<file path="config.mk">
export PLATFORM = ihp-sg13g2
export DESIGN_NAME = mem_port_arbiter
export DESIGN_NICKNAME = d
export VERILOG_FILES = /design/src/rtl/mem_port_arbiter_pkg.sv /design/src/rtl/mem_port_arbiter.sv
export SDC_FILE = /design/constraint.sdc
export NUM_CORES = 1
export LEC_CHECK = 0
export BUFFER_PORTS_ARGS = -buffer_cell sg13g2_buf_2
export CORE_MARGIN = 25
export CORE_UTILIZATION = 30
export CTS_CLUSTER_SIZE = 6
export DETAILED_ROUTE_END_ITERATION = 16
export GPL_ROUTABILITY_DRIVEN = 0
export RECOVER_POWER = 25
export SLEW_MARGIN = 20
export SYNTH_ARGS = -nofsm -noshare
export SYNTH_HDL_FRONTEND = slang
export SYNTH_SLANG_ARGS = --single-unit
</file>
<file path="constraint.sdc">
create_clock -name clk_i -period 1.3 [get_ports clk_i]
set_input_delay 0.13 -clock clk_i [delete_from_list [all_inputs] [get_ports clk_i]]
set_output_delay 0.13 -clock clk_i [all_outputs]
set_load 0.005 [all_outputs]
</file>
<file path="src/rtl/mem_port_arbiter_pkg.sv">
// Shared types for the IF/MEM memory port arbiter.
package mem_port_arbiter_pkg;

  typedef enum logic [1:0] {
    IDLE = 2'd0,
    REQ  = 2'd1,
    RESP = 2'd2,
    DONE = 2'd3
  } arb_state_e;

  typedef enum logic {
    OWN_IF  = 1'b0,
    OWN_MEM = 1'b1
  } arb_owner_e;

  // Fixed byte-enable used for every instruction fetch
  localparam logic [3:0] FETCH_BE = 4'hF;

endpackage

</file>
<file path="src/rtl/mem_port_arbiter.sv">
// Arbitrates the single-ported memory bus between instruction fetch and
// load/store. MEM has fixed priority. One transaction is in flight at a time,
// branch flushes kill in-flight fetches, and hung transactions time out.
module mem_port_arbiter
  import mem_port_arbiter_pkg::*;
#(
  parameter int unsigned TIMEOUT_CYC = 64
) (
  input  logic        clk_i,
  input  logic        rst_i,
  input  logic        if_req_i,
  input  logic [31:0] if_addr_i,
  output logic [31:0] if_rdata_o,
  output logic        if_done_o,
  output logic        if_stall_o,
  input  logic        mem_req_i,
  input  logic        mem_we_i,
  input  logic [3:0]  mem_be_i,
  input  logic [31:0] mem_addr_i,
  input  logic [31:0] mem_wdata_i,
  output logic [31:0] mem_rdata_o,
  output logic        mem_done_o,
  output logic        mem_stall_o,
  input  logic        flush_i,
  output logic        bus_req_o,
  output logic        bus_we_o,
  output logic [3:0]  bus_be_o,
  output logic [31:0] bus_addr_o,
  output logic [31:0] bus_wdata_o,
  input  logic        bus_gnt_i,
  input  logic        bus_rvalid_i,
  input  logic [31:0] bus_rdata_i,
  output logic        bus_err_o
);

  localparam int unsigned CNT_W = (TIMEOUT_CYC > 0) ? $clog2(TIMEOUT_CYC + 1) : 1;
  localparam logic [CNT_W-1:0] CNT_LIMIT = CNT_W'(TIMEOUT_CYC);
  localparam bit TIMEOUT_EN = (TIMEOUT_CYC != 0);

  arb_state_e       r_state;
  arb_owner_e       r_owner;
  logic             r_req;
  logic             r_we;
  logic [3:0]       r_be;
  logic [31:0]      r_addr;
  logic [31:0]      r_wdata;
  logic             r_kill;
  logic [CNT_W-1:0] r_cnt;
  logic             r_if_done;
  logic             r_mem_done;
  logic [31:0]      r_if_rdata;
  logic [31:0]      r_mem_rdata;
  logic             r_err;

  logic             w_timeout;
  logic             w_kill;
  logic             w_finish;
  logic             w_fin_err;
  logic [31:0]      w_fin_data;

  // Completion decision: rvalid or timeout ends the wait; a same-cycle flush
  // already counts as kill so the fetch data is discarded.
  always_comb begin
    w_timeout  = TIMEOUT_EN && (r_cnt == CNT_LIMIT);
    w_kill     = r_kill | (flush_i & (r_owner == OWN_IF) & (r_state != IDLE));
    w_finish   = 1'b0;
    w_fin_err  = 1'b0;
    w_fin_data = '0;
    case (r_state)
      REQ: begin
        if (!bus_gnt_i && w_timeout) begin
          w_finish  = 1'b1;
          w_fin_err = 1'b1;
        end
      end
      RESP: begin
        if (bus_rvalid_i) begin
          w_finish   = 1'b1;
          w_fin_data = bus_rdata_i;
        end else if (w_timeout) begin
          w_finish  = 1'b1;
          w_fin_err = 1'b1;
        end
      end
      default: ;
    endcase
  end

  // Request/grant/response sequencer with latched bus fields and done pulses
  always_ff @(posedge clk_i or negedge rst_i) begin
    if (!rst_i) begin
      r_state     <= IDLE;
      r_owner     <= OWN_IF;
      r_req       <= 1'b0;
      r_we        <= 1'b0;
      r_be        <= '0;
      r_addr      <= '0;
      r_wdata     <= '0;
      r_kill      <= 1'b0;
      r_cnt       <= '0;
      r_if_done   <= 1'b0;
      r_mem_done  <= 1'b0;
      r_if_rdata  <= '0;
      r_mem_rdata <= '0;
      r_err       <= 1'b0;
    end else begin
      r_if_done  <= 1'b0;
      r_mem_done <= 1'b0;
      r_err      <= 1'b0;
      if (r_state != IDLE) r_kill <= w_kill;
      case (r_state)
        IDLE: begin
          r_kill <= 1'b0;
          if (mem_req_i) begin
            r_owner <= OWN_MEM;
            r_we    <= mem_we_i;
            r_be    <= mem_be_i;
            r_addr  <= mem_addr_i;
            r_wdata <= mem_wdata_i;
            r_req   <= 1'b1;
            r_cnt   <= '0;
            r_state <= REQ;
          end else if (if_req_i) begin
            r_owner <= OWN_IF;
            r_we    <= 1'b0;
            r_be    <= FETCH_BE;
            r_addr  <= if_addr_i;
            r_wdata <= '0;
            r_req   <= 1'b1;
            r_cnt   <= '0;
            r_state <= REQ;
          end
        end
        REQ: begin
          if (bus_gnt_i) begin
            r_req   <= 1'b0;
            r_cnt   <= '0;
            r_state <= RESP;
          end else if (!w_timeout && r_cnt != '1) begin
            r_cnt <= r_cnt + 1'b1;
          end
        end
        RESP: begin
          if (!bus_rvalid_i && !w_timeout && r_cnt != '1) r_cnt <= r_cnt + 1'b1;
        end
        DONE: begin
          r_kill  <= 1'b0;
          r_state <= IDLE;
        end
        default: r_state <= IDLE;
      endcase
      // Finish overrides the per-state updates above
      if (w_finish) begin
        r_state <= DONE;
        r_req   <= 1'b0;
        r_err   <= w_fin_err;
        if (r_owner == OWN_MEM) begin
          r_mem_done  <= 1'b1;
          r_mem_rdata <= w_fin_data;
        end else if (!w_kill) begin
          r_if_done  <= 1'b1;
          r_if_rdata <= w_fin_data;
        end
      end
    end
  end

  assign bus_req_o   = r_req;
  assign bus_we_o    = r_we;
  assign bus_be_o    = r_be;
  assign bus_addr_o  = r_addr;
  assign bus_wdata_o = r_wdata;
  assign bus_err_o   = r_err;
  assign mem_done_o  = r_mem_done;
  assign mem_rdata_o = r_mem_rdata;
  assign if_rdata_o  = r_if_rdata;
  // A flush landing in the DONE cycle still has to hide the fetch completion
  assign if_done_o   = r_if_done & ~flush_i;
  assign if_stall_o  = if_req_i & ~if_done_o;
  assign mem_stall_o = mem_req_i & ~mem_done_o;

endmodule

</file>
Yosys cells after proc, flatten, opt, wreduce, memory -nomap -nowiden
Cells that the tools add are included.
Storage, ports and cells
  flip-flop bits (word level): 148
  word-level logic and storage cells: 98
  output and inout bits: 139
Operators by class
  muxes and demuxes: 41
  reduce and logical (&&, ||, !) cells: 21
  add/subtract/negate cells: 1
  eq/ne operators: 10
  bitwise logic cells: 11
Operator list (count)
  32-bit 2-to-1 mux: 6
  7-bit 2-to-1 mux: 5
  7-bit case mux with 3 select lines: 1
  1-bit 2-to-1 mux: 19
  3-bit inequality test, second input constant: 3
  3-bit AND reduction: 3
  2-bit 2-to-1 mux: 4
  4-bit 2-to-1 mux: 2
  7-bit by 1-bit adder with 7-bit output, second input constant: 1
  7-bit == test, second input constant: 1
  7-bit inequality test, second input constant: 1
  1-bit case mux with 2 select lines: 3
  2-bit case mux with 3 select lines: 1
  2-bit nonzero test: 3
  3-bit nonzero test: 2
  1-bit bitwise AND: 5
  1-bit inverter: 5
  2-bit == test, second input constant: 2
  1-bit logical AND: 4
  4-bit inequality test, second input constant: 1
  2-bit AND reduction: 2
  4-bit AND reduction: 1
  4-bit nonzero test: 1
  1-bit zero test: 3
  5 further kinds: 5

Depth between registers and ports, before layout
Gate-level depths: netlist of run 1.
  depth in word-level cells: 7
  depth in mapped cells: 8
  depth with buffers taken out: 5

Least setup slack after synthesis of run 1
OpenSTA, ideal clock, no wires.
  kind: register -> register
  start: register r_cnt[4]
  end: register r_mem_rdata[10] (netlist: mem_rdata_o[10])
  period minus slack after synthesis: 1092 ps
  stages on the path, launching flop included: 8
  path slack: 208 ps
  arrival: 974 ps
  cells stage by stage: dfrbpq_1 -> nor3_2 -> nand3_1 -> a21oi_2 -> nand2_2 -> buf_8 -> buf_16 -> mux2_1
On the way
  longest elaborated chain between the ends: 5
  elaborated cells on any way between the ends: 7
  those cells by class: 1 x eq/ne; 4 x mux; 2 x reduce/logical
Ends and longest elaborated chain
  start: declaration: line mem_port_arbiter.sv:48  | logic [CNT_W-1:0] r_cnt;
  start signal: assignment: line mem_port_arbiter.sv:140  | r_cnt <= r_cnt + 1'b1;
  start signal: assignment: line mem_port_arbiter.sv:144  | if (!bus_rvalid_i && !w_timeout && r_cnt != '1) r_cnt <= r_cnt + 1'b1;
  7-bit == test (*): line mem_port_arbiter.sv:64  | w_timeout = TIMEOUT_EN && (r_cnt == CNT_LIMIT);
  1-bit 2-to-1 mux / 1-bit logical AND (equally long branches): line mem_port_arbiter.sv:80, mem_port_arbiter.sv:71
  1-bit 2-to-1 mux, on equally long branches: line mem_port_arbiter.sv:77, mem_port_arbiter.sv:71
  1-bit case mux with 2 select lines (*): line mem_port_arbiter.sv:69  | case (r_state)
  2-bit AND reduction (no line) (*)
  end signal: assignment: line mem_port_arbiter.sv:159  | r_mem_rdata <= w_fin_data;
  end: declaration: line mem_port_arbiter.sv:52  | logic [31:0] r_mem_rdata;
Every way passes the cells marked *; elsewhere a longest branch is shown, timed or not.
A chain may end at the register's enable or synchronous reset.

Worst setup path after layout of run 1
  start: register r_state[0]
  end: register r_cnt[3]
On the way
  longest elaborated chain between the ends: 3
  elaborated cells on any way between the ends: 9
  those cells by class: 5 x eq/ne; 1 x mux; 3 x reduce/logical
Ends and longest elaborated chain
  start: declaration: line mem_port_arbiter.sv:40  | arb_state_e r_state;
  start signal: assignment: line mem_port_arbiter.sv:92  | r_state <= IDLE;
  start signal: assignment: line mem_port_arbiter.sv:122  | r_state <= REQ;
  start signal: assignment: line mem_port_arbiter.sv:131  | r_state <= REQ;
  2-bit by 1-bit == test with 1-bit output, or another cell as far along: line mem_port_arbiter.sv:111  | case (r_state)
  3-bit inequality test (no line), or another cell as far along
  4-bit AND reduction (no line)
Parallel ways exist; a longest one is shown, timed or not.

==> key figures, run 1 <==
Logic synthesis
  – Syn Inst Count: 582
  – Xor/xnor share of the synthesized area: 0
  – Largest family of logic cells by synthesized area: simple AND/OR/NAND/NOR gates
  – Mux cell area share after synthesis: 0.09963
  – Simple-Gate Fraction of Synth Area: 0.1108
  – Post-synth top area cell: dfrbpq_1
  – Seq/Total Area, Yosys: 0.6088
  – Syn_area_per_cell: 20.47 um2
  – FF+latch count, synth: 148
  – Top cells by area, synth: dfrbpq_1 61%, mux2_1 9.3%, a22oi_1 3.7%
  – Count leader, synth: dfrbpq_1
  – Ys flop type: dfrbpq_1
  – Yosys top cell area share: 0.6088
  – Synth unique cells: 31
  – Net count after synthesis: 722
  – Post-Synthesis Cell Area: 11910 um2
  – Compound-Gate Fraction of Synth Area: 0.1062
  – Post-synth top cells: 148 x dfrbpq_1, 61 x mux2_1, 50 x inv_1, 45 x o21ai_1
  – Synth warn: 1

STA
  – Max-fanout violation count: 1
  – Fin Hold WS: 0.02739 ns
  – Max Clock Freq: 0.8260 GHz
  – Setup slack after layout: 0.08935 ns
  – Slew Limit Headroom: 0.8981
  – Setup Viol. Count Final: 0
  – Period minus WS final: 1.211 ns
  – Clock Skew: 0.006570 ns
  – Period utilization: 0.9313
  – Final Max Slew Viols: 0
  – Final hold vios: 0
  – Setup TNS: 0 ns
  – Worst-margin pin slew: 0.2555 ns

Final layout
  – Final core utilization: 0.4479
  – Fin nets: 1184
  – Fill cells: 2271
  – Non-Filler Instances: 1054
  – Ant diodes: 0
  – Synth-to-Final Area Change: 46.89%
  – Share of cells above drive strength 1: 0.3491

GRT
  – Metal4 GRT Util: 0.003002
  – GR Overflow Total: 0
  – Vias in the first global route: 6175
  – Antenna violations before repair: 0
  – Metal2 Resource Use GR: 0.1785
  – Gr usage total: 0.06927
  – Gr busiest metal: Metal2
  – Largest net degree at the start of global routing: 17
  – First-pass GRT wire length: 47740 um
  – Metal3 GRT Util: 0.1037

Placement
  – Placed Cells: 913
  – Dpl ws: 0.02488 ns
  – Number of buffers added on ports: 278
  – Post-detail-place hpwl: 25660 um

Clock network
  – Clk root buf: buf_8
  – CTS Buf Count: 49
  – Clock sink total: 148
  – H-tree Lvls: 5
  – Worst skew pair latency: 0.37 ns
  – Clock transition at the registers of the reported paths: 0.03 ns
  – TritonCTS clock tree: done
  – Worst-case clock buffer depth: 3

Setup path
  – Kind of critical path: register to register
  – Worst EP arrival: 1.44 ns
  – CP startpoint kind: register
  – Worst Setup End Kind: register
  – WP data required: 1.53 ns
  – CP Max Fanout: 8

Routing
  – Post-DRT Antenna Nets: 0
  – Total wire length: 33040 um
  – Initial DRC count: 364
  – WL Metal4: 1111 um
  – Metal2 Routed Length: 18260 um
  – Metal3 Wirelength: 13670 um
  – Routed via count: 5816
  – Detailed Routing Iterations Pass 1: 5
  – WL/cell: 31.35 um
  – DRC: 0
  – Vias per Instance: 5.518

Floorplanning
  – Vert. Die Dim: 249.3 um
  – Die Area: 62130 um2
  – Rows: 52
  – Core ar.: 39060 um2
  – I/O pin cnt: 279
  – DIE WIDTH: 249.3 um
  – Initial Utilization: 0.3050
  – Tap cells: 0

Power
  – Peak supply drop: 13.96 mV
  – Leakage: 1496 nW
  – Power Density: 980.8 nW/um2

Job
  – Max-cap viol count: 0

Run status
  – Run status: complete, but fails checks
  – Violated checks: fanout limit

Hold path
  – Hold crit path type: primary input to register
## sequential cells by signal, summed over array words and instances (netlist names)
register	flops
bus_we_o	1
r_cnt	7
if_rdata_o	32
bus_be_o	4
bus_err_o	1
r_if_done	1
mem_rdata_o	32
r_owner	1
mem_done_o	1
r_kill	1
bus_addr_o	32
r_state	2
bus_req_o	1
bus_wdata_o	32
## worst max-delay path: stages (launching register included)
cell	delay (ns)
dfrbpq_1	0.26
buf_1	0.15
nand2b_2	0.09
o21ai_1	0.13
and4_1	0.25
nand2b_1	0.09
a22oi_1	0.11
## what timing repair did
action,in CTS,in global routing
gates resized for setup,0,9
endpoints found under the setup margin,0,63
hold buffers,77,1
setup buffers,0,2
hold endpoints to repair,69,1
## worst paths after layout
check / start / end / slack, ns / depth (start not counted)
max in group asynchronous: rst_i / mem_rdata_o[0] / 0.34 / 4
setup / recovery: r_state[0] / r_cnt[3] / 0.09 / 6
hold / removal: if_addr_i[11] / bus_addr_o[11] / 0.03 / 4
min in group asynchronous: rst_i / if_rdata_o[10] / 0.15 / 1
setup reg to reg: r_state[0] / r_cnt[3] / 0.09 / 6
hold reg to reg: bus_addr_o[17] / bus_addr_o[17] / 0.28 / 2
## metrics by stage
step,total power (W),cell area (um2)
3_3_place_gp,0.01168,14670
3_5_place_dp,0.01175,14670
4_1_cts,0.01726,17490
5_1_grt,0.01795,17500
2_1_floorplan,0.009966,11910
6_report,0.01716,17500
## routing by layer
layer,vias up,share of wire
Metal2,2681,0.55
Metal1,3013,-
Metal3,122,0.41
Metal4,0,0.034
Metal5,-,0
## layout make-up
cell class,instances,area [um2],area share
clock buffers,49,1504,0.08597
inverters,50,274.0,0.01566
repair buffers,451,4619,0.2640
flip-flops and latches,148,7250,0.4144
clock inverters,12,65.32,0.003733
multi-input cells,344,3783,0.2162
## cells in the final DEF (no fill, tap or decap), types with 2 or more instances in the layout
master	synthesis	final
a21oi_1	41	41
mux2_2	4	4
dfrbpq_1	148	148
inv_1	50	61
buf_8	4	35
nand2_1	40	40
buf_4	0	11
a21o_1	2	2
mux2_1	61	61
nor2_1	5	4
o21ai_1	45	45
nand2b_1	8	8
nor2b_1	37	36
nor2b_2	1	2
and2_1	38	36
nand2_2	2	2
buf_2	18	290
buf_1	12	70
buf_16	6	16
and2_2	0	2
nand3_1	2	2
and4_1	2	2
dlygate4sd3_1	0	78
a22oi_1	41	41
nor3_1	4	4
nand4_1	2	2
nor2_2	1	2
or2_1	2	2
## cells by family (layout without fill, tap and decap cells)
logic type,Yosys count,count (layout)
flops,148,148
simple gates,149,149
buf+inv,90,562
mux,65,65
compound gates,130,130
## power by group
| group | switching [W] | internal (W) |
|---|---|---|
| Combinational | 0.00171 | 0.00173 |
| Sequential | 0.000465 | 0.00796 |
| Clock | 0.00162 | 0.00367 |
No activity file was read; power rests on OpenSTA's default activity.
==> inputs of run 2 (changes only) <==
==> constraint.sdc (replaced) <==
create_clock -name clk_i -period 1.5 [get_ports clk_i]
set_input_delay 0.15 -clock clk_i [delete_from_list [all_inputs] [get_ports clk_i]]
set_output_delay 0.15 -clock clk_i [all_outputs]
set_load 0.005 [all_outputs]
==> run 2 against run 1 <==
Effect of this change: critical endpoint is now if_rdata_o[2]; highest routed layer unchanged; fmax fell by 8.0%; critical path type unchanged; the run still ends with fanout limit unresolved; combinational power fell by 16%; via count is 2.8% lower; final cell count is 3.0% lower; sequential power decreased by 14%.
==> key figures, run 2 (same netlist as run 1, synthesis figures left out) <==
Run status
  – Run status: complete, but fails checks
  – Violated checks: fanout limit

STA
  – Setup TNS: 0 ns
  – Clock Skew: 0.006066 ns
  – Period utilization: 0.8773
  – Final hold vios: 0
  – Fin Hold WS: 0.01555 ns
  – RSZ-0062 raised after global routing: no
  – Period minus WS final: 1.316 ns
  – Setup Viol. Count Final: 0
  – Worst-margin pin slew: 0.2652 ns
  – Slew Limit Headroom: 0.8942
  – Max-fanout violation count: 1
  – Max Clock Freq: 0.7599 GHz
  – Final Max Slew Viols: 0

Routing
  – Total wire length: 32780 um
  – Initial DRC count: 334
  – DRC: 0
  – WL/cell: 32.08 um
  – Vias per Instance: 5.534
  – Routed via count: 5656
  – Detailed Routing Iterations Pass 1: 4
  – Post-DRT Antenna Nets: 0

Final layout
  – Fin nets: 1152
  – Synth-to-Final Area Change: 43.29%
  – Cell area after layout: 17070 um2
  – Commonest non-fill, non-tap cell in the layout: buf_2
  – Fill cells: 2292
  – Most frequent cells in the layout: 293 x buf_2, 148 x dfrbpq_1, 62 x inv_1
  – Final core utilization: 0.4370
  – Ant diodes: 0
  – Share of cells above drive strength 1: 0.3523

Setup path
  – WP data required: 1.74 ns
  – CP Max Fanout: 8
  – Worst EP arrival: 1.56 ns
  – Delay-heaviest family, CP: multiplexers
  – CP startpoint kind: register
  – Worst-path cell chain: inv_1, mux2_2, a21oi_2, nand2_2, buf_2, mux2_1
  – R2R setup slack: 0.18 ns
  – Worst path slowest cell: dfrbpq_1
  – Kind of critical path: register to register
  – CP max stage delay: 0.22 ns
  – CP Buf/Inv Count: 2
  – Worst Setup End Kind: register

Clock network
  – H-tree Lvls: 5
  – CTS Buf Count: 49
  – Worst-case clock buffer depth: 3
  – Setup Buffers After CTS: 0
  – Clock sink total: 148
  – Clk root buf: buf_8
  – Worst skew pair latency: 0.37 ns
  – Hold_buf cts: 61
  – Clock transition at the registers of the reported paths: 0.03 ns
  – TritonCTS clock tree: done
  – Resize count post-CTS: 0

GRT
  – First-pass GRT wire length: 47250 um
  – GR Overflow Total: 0
  – Antenna violations before repair: 0
  – Largest net degree at the start of global routing: 17
  – Gr usage total: 0.06870
  – Vias in the first global route: 6077

Floorplanning
  – Tap cells: 0
  – Vert. Die Dim: 249.3 um
  – Rows: 52
  – Die Area: 62130 um2
  – DIE WIDTH: 249.3 um
  – Core ar.: 39060 um2
  – Initial Utilization: 0.3050
  – I/O pin cnt: 279

Job
  – Max-cap viol count: 0

Placement
  – Post-detail-place hpwl: 25470 um
  – Number of buffers added on ports: 278
  – DP Area: 14560 um2

Power
  – Peak supply drop: 16.09 mV
  – Leakage: 1519 nW
  – Power Density: 864.6 nW/um2

Hold path
  – Hold crit path type: primary input to register
run 2: cell types whose count changed in the layout (fill, tap and decap cells not counted), sizes merged:
cell,delta
buf,-15
dlygate4sd3,-17
run 2: power breakdown:
group / internal, W / switching, W / total, W
sequential: 0.00690 / 0.000390 / 0.00729
clock: 0.00318 / 0.00140 / 0.00458
combinational: 0.00141 / 0.00147 / 0.00288
total: 0.0115 / 0.00326 / 0.0148
run 2: final timing paths:
path,startpoint,endpoint,depth (start not counted)
setup reg to reg,r_state[1],if_rdata_o[2],6
min in group asynchronous,rst_i,bus_addr_o[31],2
hold / removal,mem_addr_i[1],bus_addr_o[1],3
hold reg to reg,bus_addr_o[31],bus_addr_o[31],2
setup / recovery,r_state[1],if_rdata_o[2],6
max in group asynchronous,rst_i,if_rdata_o[28],4
run 2: final cells by class:
type | instances | area (um2) | share of cell area
repair buffers | 419 | 4204 | 0.2463
multi-input cells | 344 | 3772 | 0.2210
flip-flops and latches | 148 | 7250 | 0.4248
clock buffers | 49 | 1504 | 0.08813
clock inverters | 12 | 65.32 | 0.003827
inverters | 50 | 272.2 | 0.01595
run 2: routing by layer:
| metal | up-vias | wire, um | track usage |
|---|---|---|---|
| Metal1 | 2959 | - | - |
| Metal2 | 2571 | 18340 | 0.1797 |
| Metal3 | 126 | 13130 | 0.1002 |
| Metal4 | 0 | 1313 | 0.003700 |
| Metal5 | - | 0 | 0 |
run 2: through the flow:
step	std cells	setup slack, ns	total power [W]
2_1_floorplan	582	0.4082	0.008637
4_1_cts	1022	0.1702	0.01484
5_1_grt	1022	0.08917	0.01543
6_report	1022	0.1840	0.01476
3_3_place_gp	899	0.2278	0.01007
3_5_place_dp	900	0.1845	0.01013
run 2: tightest hold or removal path, stage by stage:
cell,delay (ns)
buf_2,0.06
a21oi_1,0.08
o21ai_1,0.06
==> inputs of run 3 (changes only) <==
==> constraint.sdc (replaced) <==
create_clock -name clk_i -period 1.5 [get_ports clk_i]
set_input_delay 0.075 -clock clk_i [delete_from_list [all_inputs] [get_ports clk_i]]
set_output_delay 0.075 -clock clk_i [all_outputs]
set_load 0.005 [all_outputs]
==> run 3 against run 2 <==
Effect of this change: the flow still finishes with violations (fanout limit); die area did not move; clock-buffer cell count did not move; final area is 6.8% higher; final cell count increased by 7.8%; largest cell class unchanged.
==> key figures, run 3 (same netlist as run 1, synthesis figures left out) <==
Run status
  – Violated checks: fanout limit
  – Run status: complete, but fails checks

Setup path
  – WP data required: 1.75 ns
  – Delay-heaviest family, CP: buffers and inverters
  – CP startpoint kind: register
  – Worst path slowest cell: dfrbpq_1
  – Worst Setup End Kind: register
  – Reg-to-Reg End: mem_rdata_o[26]
  – Most frequent CP cell: buf_1
  – Crit Reg-Reg Startpoint: r_state[0]
  – CP Max Fanout: 8
  – CP Buf/Inv Count: 2
  – Worst EP arrival: 1.58 ns
  – CP max stage delay: 0.23 ns
  – R2R setup slack: 0.17 ns
  – Reg2reg path depth: 6
  – Worst-path cell chain: buf_1, mux2_2, a21oi_2, nand2_2, buf_1, mux2_1
  – Kind of critical path: register to register

Hold path
  – Hold_sp: if_req_i
  – Hold path endpoint: r_cnt[2]
  – Hold crit path type: primary input to register
  – Hold Path Cell Cnt: 5

Power
  – Comb pwr share: 0.199
  – Clock network fraction of design power: 0.310
  – Peak supply drop: 11.00 mV
  – P_int: 0.01153 W
  – Leakage: 1468 nW
  – Switching share of power: 0.2231
  – Net switching power: 0.003313 W
  – Total power: 0.01485 W
  – Power Density: 814.4 nW/um2
  – Sequential Power Share: 0.491

Clock network
  – TritonCTS clock tree: done
  – Hold_buf cts: 137
  – Setup Buffers After CTS: 0
  – CTS Buf Count: 49
  – Worst-case clock buffer depth: 3
  – H-tree Lvls: 5
  – Clock transition at the registers of the reported paths: 0.03 ns
  – Worst skew pair latency: 0.37 ns
  – Resize count post-CTS: 0
  – Clock sink total: 148
  – Clk root buf: buf_8

Routing
  – Total wire length: 34390 um
  – Detailed Routing Iterations Pass 1: 4
  – Vias per Instance: 5.493
  – Initial DRC count: 332
  – WL/cell: 31.20 um
  – Post-DRT Antenna Nets: 0
  – DRC: 0
  – Routed via count: 6053

Placement
  – Number of buffers added on ports: 278
  – Post-detail-place hpwl: 25430 um

Final layout
  – Ant diodes: 0
  – Commonest non-fill, non-tap cell in the layout: buf_2
  – Most frequent cells in the layout: 221 x buf_2, 148 x dfrbpq_1, 137 x dlygate4sd3_1
  – Synth-to-Final Area Change: 53.07%
  – Fin nets: 1232
  – Share of cells above drive strength 1: 0.2623

STA
  – Setup TNS: 0 ns
  – Period minus WS final: 1.327 ns
  – RSZ-0062 raised after global routing: no
  – Final Max Slew Viols: 0
  – Setup Viol. Count Final: 0
  – Max-fanout violation count: 1
  – Max Clock Freq: 0.7536 GHz
  – Final hold vios: 0
  – Slew Limit Headroom: 0.8774
  – Clock Skew: 0.006857 ns
  – Period utilization: 0.8846
  – Worst-margin pin slew: 0.3074 ns

GRT
  – Largest net degree at the start of global routing: 17
  – First-pass GRT wire length: 50270 um
  – Antenna violations before repair: 0
  – Gr usage total: 0.07282
  – GR Overflow Total: 0
  – Vias in the first global route: 6422

Floorplanning
  – I/O pin cnt: 279
  – DIE WIDTH: 249.3 um
  – Initial Utilization: 0.3050
  – Rows: 52
  – Tap cells: 0
  – Core ar.: 39060 um2
  – Die Area: 62130 um2
  – Vert. Die Dim: 249.3 um

Job
  – Max-cap viol count: 0
==> run 3: changes by cell type in the layout (fill, tap and decap cells not counted), sizes merged <==
cell / change
buf: +4
dlygate4sd3: +76
==> run 3: cell type report <==
cell class | instances | area, um2
multi-input combinational | 344 | 3772
clock inverter | 12 | 65.32
clock buffer | 49 | 1504
inverter | 50 | 272.2
fill | 2225 | 20830
sequential | 148 | 7250
timing repair buffer | 499 | 5369
==> run 3: worst max-delay path by stage <==
stage | slack [ns] | start | cells after the start | endpoint
detailed placement | 0.16 | r_state[0] | 6 | mem_rdata_o[26]
CTS | 0.15 | r_state[0] | 6 | mem_rdata_o[26]
floorplan | 0.41 | r_cnt[4] | 7 | mem_rdata_o[10]
finish | 0.17 | r_state[0] | 6 | mem_rdata_o[26]
global placement | 0.19 | r_state[0] | 6 | mem_rdata_o[1]
global route | 0.07 | r_cnt[4] | 6 | mem_rdata_o[1]
==> run 3: power by group through the flow <==
| stage | logic, W | registers [W] | clock network [W] |
|---|---|---|---|
| 3_3_place_gp | 0.00279 | 0.00731 | 0 |
| 3_5_place_dp | 0.00283 | 0.00733 | 0 |
| 4_1_cts | 0.00308 | 0.00729 | 0.00467 |
| 6_report | 0.00296 | 0.00729 | 0.00460 |
| 5_1_grt | 0.00328 | 0.00738 | 0.00487 |
| 2_1_floorplan | 0.00136 | 0.00728 | 0 |
==> run 3: per-layer routing <==
layer | wire (um) | up-vias | global-route usage
Metal5 | 1 | - | 0
Metal4 | 1223 | 2 | 0.003630
Metal3 | 13540 | 100 | 0.1024
Metal2 | 19620 | 2833 | 0.1957
Metal1 | - | 3118 | -
==> run 3: per-stage QoR <==
stage	util	cells	instance area (um2)	setup WS (ns)	hold slack, ns
3_3_place_gp	0.3725	904	14550	0.1906	0.2390
4_1_cts	0.4700	1102	18360	0.1545	0.06621
6_report	0.4668	1102	18230	0.1730	0.09651
2_1_floorplan	-	582	11910	0.4082	0.1719
3_5_place_dp	0.3725	904	14550	0.1624	0.2404
5_1_grt	0.4668	1102	18230	0.06623	0.09776
==> run 3: worst min-delay path, stage by stage <==
cell and delay (ns):
buf_2 0.07, or4_1 0.10, nand2_1 0.07, nand2_1 0.05, o21ai_1 0.06
